--- src/rtl/span_cme.sv ---
// span_cme: memory-mapped SPAN helper computing price scan range and scan risk
module span_cme #(
    parameter int DIVISOR = 100,
    parameter int LATENCY = 34
) (
    input  logic        clk,
    input  logic        reset,
    input  logic        chipselect,
    input  logic        write,
    input  logic        read,
    input  logic [4:0]  offset,
    input  logic [15:0] writeData,
    output logic [15:0] readData,
    output logic [15:0] PriceScanRange
);
    localparam int RW = $clog2(DIVISOR);
    localparam logic [RW:0] DV = DIVISOR[RW:0];

    typedef enum logic [1:0] {IDLE, MUL, DIV, RISK} state_t;

    logic [15:0]   regs_q [0:28];
    state_t        state_q, state_d;
    logic [15:0]   p_q, s_q, q_q, d_q, p_d, s_d, q_d, d_d;
    logic [31:0]   quo_q, quo_d;
    logic [RW-1:0] rem_q, rem_d;
    logic [4:0]    cnt_q, cnt_d;
    logic          busy_q, busy_d, done_q, done_d;
    logic [15:0]   psr_q, psr_d, risk_q, risk_d;
    logic          wr, launch;
    logic [RW:0]   sh;
    logic signed [31:0] qd;
    logic [31:0]   mag;
    logic [15:0]   psr_w;
    logic [47:0]   risk_w;
    logic [15:0]   rd_mux;

    assign wr     = chipselect & write;
    assign launch = wr && offset == 5'd28;
    assign sh     = {rem_q, quo_q[31]};
    assign qd     = 32'($signed(q_q)) * 32'($signed(d_q));
    assign mag    = qd[31] ? -qd : qd;
    assign psr_w  = |quo_q[31:16] ? 16'hFFFF : quo_q[15:0];
    assign risk_w = 48'(mag) * 48'(psr_w);
    assign rd_mux = offset <= 5'd28 ? regs_q[offset] :
                    offset == 5'd29 ? {14'd0, done_q, busy_q} :
                    offset == 5'd30 ? psr_q : risk_q;
    assign PriceScanRange = psr_q;

    // Host register file writes and registered reads (reads see pre-write data)
    always_ff @(posedge clk or posedge reset) begin
        if (reset) begin
            for (int i = 0; i < 29; i++) regs_q[i] <= '0;
            readData <= '0;
        end else begin
            if (wr && offset <= 5'd28) regs_q[offset] <= writeData;
            if (chipselect && read) readData <= rd_mux;
        end
    end

    // Calculation state and datapath registers
    always_ff @(posedge clk or posedge reset) begin
        if (reset) begin
            state_q <= IDLE;
            {p_q, s_q, q_q, d_q} <= '0;
            quo_q   <= '0;
            rem_q   <= '0;
            cnt_q   <= '0;
            busy_q  <= 1'b0;
            done_q  <= 1'b0;
            psr_q   <= '0;
            risk_q  <= '0;
        end else begin
            state_q <= state_d;
            {p_q, s_q, q_q, d_q} <= {p_d, s_d, q_d, d_d};
            quo_q   <= quo_d;
            rem_q   <= rem_d;
            cnt_q   <= cnt_d;
            busy_q  <= busy_d;
            done_q  <= done_d;
            psr_q   <= psr_d;
            risk_q  <= risk_d;
        end
    end

    // Launch snapshot, multiply, restoring divide, then risk and result publish
    always_comb begin
        state_d = state_q;
        {p_d, s_d, q_d, d_d} = {p_q, s_q, q_q, d_q};
        quo_d   = quo_q;
        rem_d   = rem_q;
        cnt_d   = cnt_q;
        busy_d  = busy_q;
        done_d  = done_q;
        psr_d   = psr_q;
        risk_d  = risk_q;
        if (launch) begin
            state_d = MUL;
            busy_d  = 1'b1;
            done_d  = 1'b0;
            {p_d, s_d, q_d, d_d} = {regs_q[0], regs_q[1], regs_q[2], regs_q[3]};
        end else begin
            case (state_q)
                MUL: begin
                    quo_d   = 32'(p_q) * 32'(s_q);
                    rem_d   = '0;
                    cnt_d   = '0;
                    state_d = DIV;
                end
                DIV: begin
                    rem_d   = sh >= DV ? RW'(sh - DV) : sh[RW-1:0];
                    quo_d   = {quo_q[30:0], sh >= DV};
                    cnt_d   = cnt_q + 5'd1;
                    state_d = cnt_q == 5'(LATENCY - 3) ? RISK : DIV;
                end
                RISK: begin
                    psr_d   = psr_w;
                    risk_d  = |risk_w[47:16] ? 16'hFFFF : risk_w[15:0];
                    busy_d  = 1'b0;
                    done_d  = 1'b1;
                    state_d = IDLE;
                end
                default: state_d = IDLE;
            endcase
        end
    end
endmodule

--- config.mk ---
export PLATFORM = asap7
export DESIGN_NAME = span_cme
export DESIGN_NICKNAME = d
export VERILOG_FILES = /design/src/rtl/span_cme.sv
export SDC_FILE = /design/constraint.sdc
export NUM_CORES = 2
export LEC_CHECK = 0
export ABC_AREA = 1
export BUFFER_PORTS_ARGS = -buffer_cell BUFx2_ASAP7_75t_R
export CAP_MARGIN = 30
export CORE_MARGIN = 1.5
export CORE_UTILIZATION = 45
export CORNER = BC
export CTS_CLUSTER_SIZE = 10
export DETAILED_ROUTE_END_ITERATION = 6
export GPL_TIMING_DRIVEN = 0
export PLACE_DENSITY = 0.76
export SYNTH_ARGS = -nofsm -noshare
export SYNTH_HDL_FRONTEND = slang
export SYNTH_SLANG_ARGS = --single-unit
--- constraint.sdc ---
# times in ps, capacitances in fF
create_clock -name clk -period 1610 [get_ports clk]
set_clock_uncertainty 15 [all_clocks]
set_input_delay 241.5 -clock clk [delete_from_list [all_inputs] [get_ports clk]]
set_output_delay 241.5 -clock clk [all_outputs]
set_load 0.5 [all_outputs]
--- asap7_excerpts/config.mk ---
# Some lines of asap7/config.mk
# The design's config.mk overrides what is set with ?=.
export DONT_USE_CELLS          = *x1p*_ASAP7* *xp*_ASAP7*
export DONT_USE_CELLS          += SDF* ICG*
export IO_PLACER_H             ?= M4
export IO_PLACER_V             ?= M5
export MIN_ROUTING_LAYER       ?= M2
export MIN_CLK_ROUTING_LAYER   ?= M4
export MAX_ROUTING_LAYER       ?= M7
--- asap7_excerpts/tech.lef ---
# Some lines of asap7/lef/asap7_tech_1x_201209.lef
LAYER M1
  TYPE ROUTING ;
  DIRECTION VERTICAL ;
  PITCH 0.036 ;
  WIDTH 0.018 ;
END M1
LAYER M2
  TYPE ROUTING ;
  DIRECTION HORIZONTAL ;
  WIDTH 0.018 ;
  PITCH 0.045 0.036 ;
END M2
LAYER M3
  TYPE ROUTING ;
  DIRECTION VERTICAL ;
  PITCH 0.036 ;
  WIDTH 0.018 ;
END M3
LAYER M4
  TYPE ROUTING ;
  DIRECTION HORIZONTAL ;
  PITCH 0.048 ;
  WIDTH 0.024 ;
END M4
LAYER M5
  TYPE ROUTING ;
  DIRECTION VERTICAL ;
  PITCH 0.048 ;
  WIDTH 0.024 ;
END M5
LAYER M6
  TYPE ROUTING ;
  DIRECTION HORIZONTAL ;
  PITCH 0.064 ;
  WIDTH 0.032 ;
END M6
LAYER M7
  TYPE ROUTING ;
  DIRECTION VERTICAL ;
  PITCH 0.064 ;
  WIDTH 0.032 ;
  TYPE ROUTING ;
  DIRECTION VERTICAL ;
END M7
# Some lines of asap7/lef/asap7sc7p5t_28_R_1x_220121a.lef
SITE asap7sc7p5t
  CLASS CORE ;
  SIZE 0.054 BY 0.270 ;
END asap7sc7p5t
--- asap7_excerpts/setRC.tcl ---
# Some lines of asap7/setRC.tcl
# kohm/um and fF/um, for estimates until the routed wires are extracted.
set_layer_rc -layer M2 -resistance 4.62311E-02 -capacitance 1.84542E-01
set_layer_rc -layer M3 -resistance 3.63251E-02 -capacitance 1.53955E-01
set_layer_rc -layer M4 -resistance 2.03083E-02 -capacitance 1.89434E-01
set_layer_rc -layer M5 -resistance 1.93005E-02 -capacitance 1.71593E-01
set_layer_rc -layer M6 -resistance 1.18619E-02 -capacitance 1.76146E-01
set_layer_rc -layer M7 -resistance 1.25311E-02 -capacitance 1.47030E-01
set_wire_rc -signal -resistance 3.23151E-02 -capacitance 1.73323E-01
set_wire_rc -clock -resistance 5.13971E-02 -capacitance 1.44549E-01
--- asap7_excerpts/cells.lib ---
/* An excerpt, not the whole library; the values are those that the flow read. Cells: for some kinds
   of gate, the type with the most instances after synthesis. It also covers part of the worst setup
   path after layout. Delay tables are given for some arcs of that path, cut to the rows and columns
   near its slews and loads. Of an arc's conditions, only those that set its delay on the path are
   kept. All files have the units and conditions of the first. Other cells, attributes and tables
   are omitted. */
/* asap7/lib/NLDM/asap7sc7p5t_AO_RVT_FF_nldm_211120.lib.gz */
library (asap7sc7p5t_AO_RVT_FF_nldm_211120) {
  delay_model : table_lookup;
  capacitive_load_unit (1,ff);
  leakage_power_unit : "1pW";
  time_unit : "1ps";
  voltage_unit : "1V";
  nom_temperature : 0;
  nom_voltage : 0.77;
  operating_conditions (PVT_0P77V_0C) {
    process : 1;
    temperature : 0;
    voltage : 0.77;
  }
  lu_table_template (delay_template_7x7_x1) {
    variable_1 : input_net_transition;
    variable_2 : total_output_net_capacitance;
  }
  cell (AO21x1_ASAP7_75t_R) {
    area : 0.08748;
    leakage_power () {
      value : 82.0151;
    }
    pin (Y) {
      direction : output;
      function : "(A1 * A2) + (B)";
    }
    pin (A1) {
      direction : input;
      capacitance : 0.620008;
      rise_capacitance : 0.620008;
      fall_capacitance : 0.611597;
    }
    pin (A2) {
      direction : input;
      capacitance : 0.634173;
      rise_capacitance : 0.634173;
      fall_capacitance : 0.634001;
    }
    pin (B) {
      direction : input;
      capacitance : 0.634463;
      rise_capacitance : 0.626818;
      fall_capacitance : 0.634463;
    }
  }
  cell (AO21x2_ASAP7_75t_R) {
    area : 0.10206;
    pin (Y) {
      direction : output;
      function : "(A1 * A2) + (B)";
      timing () {
        related_pin : "A1";
        timing_sense : positive_unate;
        timing_type : combinational;
        cell_fall (delay_template_7x7_x1) {
          index_1 ("10, 20");
          index_2 ("2.88, 5.76");
          values ( \
            "21.3542, 25.482", \
            "24.496, 28.6071" \
          );
        }
      }
    }
    pin (A1) {
      direction : input;
      capacitance : 0.619635;
      rise_capacitance : 0.619635;
      fall_capacitance : 0.612907;
    }
    pin (A2) {
      direction : input;
      capacitance : 0.635558;
      rise_capacitance : 0.635482;
      fall_capacitance : 0.635558;
    }
    pin (B) {
      direction : input;
      capacitance : 0.635811;
      rise_capacitance : 0.628616;
      fall_capacitance : 0.635811;
    }
  }
}
/* asap7/lib/NLDM/asap7sc7p5t_INVBUF_RVT_FF_nldm_220122.lib.gz */
library (asap7sc7p5t_INVBUF_RVT_FF_nldm_211120) {
  lu_table_template (delay_template_7x7_x1) {
    variable_1 : input_net_transition;
    variable_2 : total_output_net_capacitance;
  }
  cell (INVx1_ASAP7_75t_R) {
    area : 0.04374;
    leakage_power () {
      value : 32.6162;
    }
    pin (Y) {
      direction : output;
      function : "!A";
      timing () {
        related_pin : "A";
        timing_sense : negative_unate;
        timing_type : combinational;
        cell_fall (delay_template_7x7_x1) {
          index_1 ("5, 10, 20, 40");
          index_2 ("1.44, 2.88");
          values ( \
            "6.37879, 9.72935", \
            "7.93671, 11.3697", \
            "10.1602, 14.3589", \
            "13.0167, 18.6943" \
          );
        }
      }
    }
    pin (A) {
      direction : input;
      capacitance : 0.683716;
      rise_capacitance : 0.683678;
      fall_capacitance : 0.683716;
    }
  }
}
/* asap7/lib/NLDM/asap7sc7p5t_SIMPLE_RVT_FF_nldm_211120.lib.gz */
library (asap7sc7p5t_SIMPLE_RVT_FF_nldm_250407) {
  lu_table_template (delay_template_7x7) {
    variable_1 : input_net_transition;
    variable_2 : total_output_net_capacitance;
  }
  cell (FAx1_ASAP7_75t_R) {
    area : 0.20412;
    cell_leakage_power : 145.43;
    leakage_power () {
      value : 145.43;
    }
    pin (CON) {
      direction : output;
      function : "(!A * !B) + (!A * !CI) + (!B * !CI)";
    }
    pin (SN) {
      direction : output;
      function : "(A * B * !CI) + (A * !B * CI) + (!A * B * CI) + (!A * !B * !CI)";
    }
    pin (A) {
      direction : input;
      capacitance : 2.04328;
      rise_capacitance : 2.04328;
      fall_capacitance : 2.0414;
    }
    pin (B) {
      direction : input;
      capacitance : 2.24198;
      rise_capacitance : 2.23871;
      fall_capacitance : 2.24198;
    }
    pin (CI) {
      direction : input;
      capacitance : 1.65129;
      rise_capacitance : 1.64904;
      fall_capacitance : 1.65129;
    }
  }
  cell (NOR2x1_ASAP7_75t_R) {
    area : 0.08748;
    cell_leakage_power : 45.8729;
    leakage_power () {
      value : 45.8729;
    }
    pin (Y) {
      direction : output;
      function : "(!A * !B)";
      timing () {
        related_pin : "A";
        timing_sense : negative_unate;
        timing_type : combinational;
        cell_rise (delay_template_7x7) {
          index_1 ("10, 20, 40, 80");
          index_2 ("0.72, 1.44, 2.88");
          values ( \
            "8.09743, 10.0696, 13.8263", \
            "9.68593, 12.0373, 16.2116", \
            "11.8207, 14.7139, 19.708", \
            "14.3046, 18.1744, 24.5239" \
          );
        }
      }
    }
    pin (A) {
      direction : input;
      capacitance : 1.08944;
      rise_capacitance : 1.05275;
      fall_capacitance : 1.08944;
    }
    pin (B) {
      direction : input;
      capacitance : 1.10419;
      rise_capacitance : 1.10419;
      fall_capacitance : 1.10223;
    }
  }
  cell (XNOR2x2_ASAP7_75t_R) {
    area : 0.16038;
    pin (Y) {
      direction : output;
      function : "(A * B) + (!A * !B)";
      timing () {
        related_pin : "A";
        timing_sense : negative_unate;
        timing_type : combinational;
        when : "!B";
        cell_fall (delay_template_7x7) {
          index_1 ("20, 40");
          index_2 ("2.88, 5.76, 11.52");
          values ( \
            "30.7988, 35.0457, 42.4132", \
            "34.0404, 38.2794, 45.6578" \
          );
        }
      }
    }
    pin (A) {
      direction : input;
      capacitance : 1.08224;
      rise_capacitance : 1.07583;
      fall_capacitance : 1.08224;
    }
    pin (B) {
      direction : input;
      capacitance : 1.01434;
      rise_capacitance : 1.01434;
      fall_capacitance : 0.918217;
    }
  }
}
/* asap7/lib/NLDM/asap7sc7p5t_SEQ_RVT_FF_nldm_220123.lib */
library (asap7sc7p5t_SEQ_RVT_FF_nldm_220123) {
  cell (DFFASRHQNx1_ASAP7_75t_R) {
    area : 0.37908;
    leakage_power () {
      value : 190.671;
    }
    pin (QN) {
      direction : output;
      function : "IQN";
    }
    pin (CLK) {
      direction : input;
      capacitance : 0.503152;
      rise_capacitance : 0.503152;
      fall_capacitance : 0.502958;
    }
    pin (D) {
      direction : input;
      capacitance : 0.623429;
      rise_capacitance : 0.623429;
      fall_capacitance : 0.620511;
    }
    pin (RESETN) {
      direction : input;
      capacitance : 0.802909;
      rise_capacitance : 0.802909;
      fall_capacitance : 0.800303;
    }
    pin (SETN) {
      direction : input;
      capacitance : 1.16446;
      rise_capacitance : 1.16211;
      fall_capacitance : 1.16446;
    }
    ff (IQN,IQNN) {
      clear : "!SETN";
      clocked_on : "CLK";
      next_state : "!D";
      preset : "!RESETN";
    }
  }
}
==> Cells and area after synthesis, for the excerpt's cell types <==
{ "synth_cell_usage": {"columns": ["cell_type", "count", "area_um2"], "rows": [
  ["INVx1", 2027, 88.661],
  ["NOR2x1", 1200, 104.976],
  ["FAx1", 816, 166.562],
  ["AO21x1", 632, 55.287],
  ["DFFASRHQNx1", 624, 236.546],
  ["XNOR2x2", 44, 7.057],
  ["other types (40)", 2866, 305.816],
  ["all cells", 8209, 964.904]
]} }

==> Worst setup path after layout, arc by arc <==
Loads are pin plus wire capacitance. Wire resistance can move a delay away from a plain table lookup.
{ "layout_path_start": {"kind": "reg-to-reg", "launch_clock_arrival_ps": 76.5} }
{ "layout_path_arcs": {"columns": ["cell_type", "pins", "edges", "input_wire_delay_ps", "input_transition_ps", "fanout", "load_cap_fF", "arc_delay_ps"], "rows": [
  ["DFFASRHQNx1", "CLK->QN", "rise->fall", 0.0, 8.9, 2, 3.15, 48.7],
  ["BUFx6f", "A->Y", "fall->fall", 0.2, 28.8, 7, 13.12, 21.3],
  ["BUFx6f", "A->Y", "fall->fall", 3.0, 19.2, 1, 2.35, 15.8],
  ["NOR2x2", "A->Y", "fall->rise", 0.3, 5.8, 3, 5.36, 12.0],
  ["XOR2x1", "B->Y", "rise->rise", 0.3, 21.1, 2, 2.54, 21.7],
  ["XNOR2x2", "A->Y", "rise->fall", 0.2, 21.5, 6, 7.35, 36.8],
  ["INVx4", "A->Y", "fall->rise", 1.2, 25.1, 5, 6.57, 12.8],
  ["FAx1", "CI->CON", "rise->fall", 0.5, 16.5, 3, 3.02, 23.9],
  ["FAx1", "CON->SN", "fall->rise", 0.0, 37.6, 1, 0.87, 17.1],
  ["INVx1", "A->Y", "rise->fall", 0.1, 27.4, 1, 1.92, 12.7],
  ["FAx1", "CI->SN", "fall->fall", 0.2, 16.3, 1, 2.71, 53.9],
  ["FAx1", "B->SN", "fall->fall", 0.4, 57.2, 1, 2.21, 59.5],
  ["(+48 left out)", null, null, null, null, null, null, null],
  ["INVx1", "A->Y", "rise->fall", 0.2, 10.1, 2, 2.06, 9.3],
  ["AO21x2", "A1->Y", "fall->fall", 0.4, 13.0, 3, 3.83, 23.4],
  ["AOI21x1", "A1->Y", "fall->rise", 0.6, 14.8, 3, 3.18, 15.7],
  ["OAI21x1", "A2->Y", "rise->fall", 0.2, 23.9, 2, 3.02, 14.0],
  ["NOR2x1", "A->Y", "fall->rise", 0.7, 20.2, 1, 2.31, 14.3],
  ["NOR3x1", "C->Y", "rise->fall", 0.7, 19.4, 1, 1.52, 15.9],
  ["NAND3x1", "B->Y", "fall->rise", 0.1, 17.7, 1, 2.24, 17.5],
  ["NOR2x1", "A->Y", "rise->fall", 0.5, 25.1, 1, 2.47, 16.8],
  ["NAND2x2", "B->Y", "fall->rise", 0.4, 20.1, 4, 10.77, 19.6],
  ["BUFx6f", "A->Y", "rise->rise", 9.6, 50.5, 5, 7.28, 22.2],
  ["NOR3x1", "B->Y", "rise->fall", 0.9, 12.5, 1, 1.94, 13.5],
  ["OAI21x1", "A2->Y", "fall->rise", 0.6, 18.7, 1, 0.92, 11.0]
]} }
{ "layout_capture": {"arrival_ps": 1598.1, "required_time_ps": 1649.8, "setup_slack_ps": 51.8} }

==> out/metrics.yaml <==
synthesis:
  ys_ff_latch: 624
  synth.most_common_cell: "INVx1"
  ys_types: 46
  yosysTopAreaCellShare_pct: 24.51
  async_reset_ff_share_pct: 100.0
  netlist_area_sq_um: 964.9
  syn_inst: 8209
  synth_common_cells: "2027 x INVx1, 1200 x NOR2x1, 816 x FAx1"
  syn_area_per_cell_sq_um: 0.1175
  ys_warn_count: 1
  synth_ff_type: "DFFASRHQNx1"
  ys_seq_area_share_pct: 24.51
  yosysTopAreaCell: "DFFASRHQNx1"
  synth_area_leaders: "DFFASRHQNx1 25%, FAx1 17%, NOR2x1 11%, INVx1 9.2%, AO21x1 5.7%"
drt:
  viasPerCell: 7.503
  drc: 0
  drtPass1Iterations: 7
  drt_iter0_drc: 2087
  drt-wirelength-per-cell_um: 2.681
  ant_nets: 0
  num_vias: 71270
  drt_wl_total_um: 25470
critical_path:
  slowest_delay_ps: 60
  worstSetupPathType: "reg -> reg"
  required_ps: 1650
  crit_fanout: 10
  crit_top_cell: "INVx1"
  startpoint_type: "flip-flop"
  end_kind: "flip-flop"
  arrival_ps: 1598
  critPathSlowestCell: "FAx1"
global_routing:
  grt_max_degree: 63
  grt_pass1_wl_um: 37960
  grt_usage_pct: 12.49
  overflow: 0
  first_global_vias: 65300
sta:
  hold_viol: 0
  setup_viol: 0
  max-slew-margin-rel_pct: 58.91
  fin_crit_sh_pct: 96.79
  fmax_ghz: 0.6417
  tightestPinTransition_ps: 131.5
  slew_violations: 0
  fin_crit_ps: 1558
layout:
  regArea_sq_um: 236.5
  area.growth.synth_to_final_pct: 9.478
  fill_cells: 10000
  antenna_cells: 0
  fin_cells: 9500
  multi_input_area_sq_um: 606.7
  post_route_cells_drive_above_1_share_pct: 20.04
  final_nets: 9908
floorplanning:
  die_h_um: 49.31
  core_area_sq_mm: 0.002137
  initial_core_util_pct: 45.16
  die-area_sq_mm: 0.002431
  die_width_um: 49.31
  pin_count: 58
  num_rows: 171
clock_tree:
  clk_path_buf_depth: 3
  clkLatencyLatePin_ps: 81
  cts_made_buffers: 72
  ctsHtreeMaxLevel: 3
  ctsHoldBuffers: 0
  clock_sinks: 624
  path_clk_slew_ps: 10
  cts_tree: "done"
  root_buffer: "BUFx16f"
power:
  power_density_mw_per_mm2: 4632
  total_power_mw: 4.893
  leakagePower_nw: 664.4
  peakVddDrop_mv: 6.236
run_status:
  status: "complete, no violations"
min_path:
  hp-class: "reg -> reg"
placement:
  dp.cells: 9327
  gp_congestion: 0.6760
  hpwl_um: 20490
  io_buffer_count: 55
flow_run:
  cap_viol_max_count: 0
==> logic make-up (layout without fill, tap and decap cells) <==
family / after synthesis / in the layout / synth area share (%)
xor+xnor: 383 / 383 / 6.372
simple gates: 2440 / 2440 / 22.85
fa+ha+maj: 832 / 832 / 17.48
buf+inv: 2476 / 2716 / 12.64
other cells: 1 / 624 / 0.004533
flops: 624 / 624 / 24.51
compound gates: 1453 / 1453 / 16.14
==> state kept, by name (all words and copies together) (netlist names), 2 cells and up <==
name	count
d_q	16
cnt_q	5
risk_q	16
readData	16
state_q	2
regs_q	464
rem_q	7
quo_q	32
p_q	16
s_q	16
PriceScanRange	16
q_q	16
==> metrics by stage <==
| stage | area (sq um) | setup TNS (ps) | hold WS (ps) | worst slack [ps] | util (%) |
|---|---|---|---|---|---|
| 3_5_place_dp | 1013 | -3184 | 24.23 | -210.1 | 47.39 |
| 5_1_grt | 1056 | -23.09 | 25.45 | -3.923 | 49.44 |
| 2_1_floorplan | 992.2 | 0 | 22.48 | 0.09570 | - |
| 6_report | 1056 | 0 | 24.28 | 51.75 | 49.44 |
| 3_3_place_gp | 1009 | -85679 | 24.20 | -234.2 | 47.21 |
| 4_1_cts | 1049 | 0 | 24.55 | 0.1387 | 49.09 |
==> area by class of cell <==
type	instances	area share, %
multi-input cells	5108	57.44
flip-flops and latches	624	22.39
inverters	2029	8.417
plain buffers	438	3.126
clock buffers	72	2.882
tie cells	624	2.584
repair buffers	169	1.622
well taps	428	1.181
clock inverters	8	0.3602
==> routing by layer <==
metal	up-vias	GRT usage, %	share of wire (%)	wire [um]
M7	-	0.1133	0.11	28
M6	8	0.3051	0.52	133
M5	85	2.871	3.6	929
M4	722	5.522	19	4798
M3	6917	25.34	49	12500
M2	39740	27.21	28	7079
M1	23800	-	-	-
==> worst max-delay path, delay by kind of cell, from the launching register on <==
| family | cells | cell delay (ps) |
|---|---|---|
| flip-flops | 1 | 49 |
| buffers and inverters | 21 | 308 |
| AND/OR/NAND/NOR | 20 | 317 |
| XOR/XNOR | 4 | 118 |
| adder cells (fa/ha/maj) | 11 | 494 |
| AO/OA/AOI/OAI | 13 | 201 |
==> where the power goes <==
part           leakage, nW  switching (mW)  internal [mW]  total, mW
Combinational          562            1.90           1.48       3.38
Sequential            68.6          0.0626          0.586      0.649
Clock                 34.0           0.276          0.587      0.863
==> layout by cell type, fill, tap and decap left out, types with 6 or more instances in the layout <==
cell         netlist  routed
NAND2x2            7      10
FAx1             816     816
AO32x1            30      30
NOR2x2             3       6
BUFx3              5     107
DFFASRHQNx1      624     624
CKINVDCx20         0       6
AND2x2           543     543
INVx1           2027    2022
BUFx2            433     466
MAJx2             16      16
AO22x1           182     182
OAI21x1          222     222
AND4x1             8       8
BUFx6f             1      11
AND3x1           130     130
NAND2x1          431     428
OAI22x1           47      47
OA21x2           135     135
AND5x1            19      19
NAND3x1           41      41
BUFx16f            0      21
NOR3x1            37      37
OR2x2             14      14
TIEHIx1            1     624
AOI22x1           36      36
OA211x2           15      15
AO21x1           632     629
AO221x1           30      30
XOR2x2           335     335
AOI21x1          114     114
BUFx24             0      63
NOR2x1          1200    1197
XNOR2x2           44      44
==> final timing paths <==
kind                                            from                 endpoint  slack (ps)  cells after the start
worst max-delay path             q_q[15]$_DFFE_PP0P_    risk_q[9]$_DFFE_PP0P_          52                     69
worst min register to register  quo_q[7]$_DFFE_PP0P_     quo_q[7]$_DFFE_PP0P_          24                      1
max in group asynchronous                      reset    quo_q[19]$_DFFE_PP0P_        1144                      8
min in group asynchronous                      reset  regs_q[266]$_DFFE_PP0P_         161                      2
worst min-delay path            quo_q[7]$_DFFE_PP0P_     quo_q[7]$_DFFE_PP0P_          24                      1
worst max register to register   q_q[15]$_DFFE_PP0P_    risk_q[9]$_DFFE_PP0P_          52                     69
==> what timing repair did <==
| item | 4_1_cts | 5_1_grt |
|---|---|---|
| setup buffers | 21 | 79 |
| pin swaps | 24 | 58 |
| setup endpoints to repair | 16 | 16 |
| gates resized for setup | 14 | 32 |
| gates cloned | 1 | 1 |
Note: power is estimated with default switching activity, not from simulation.
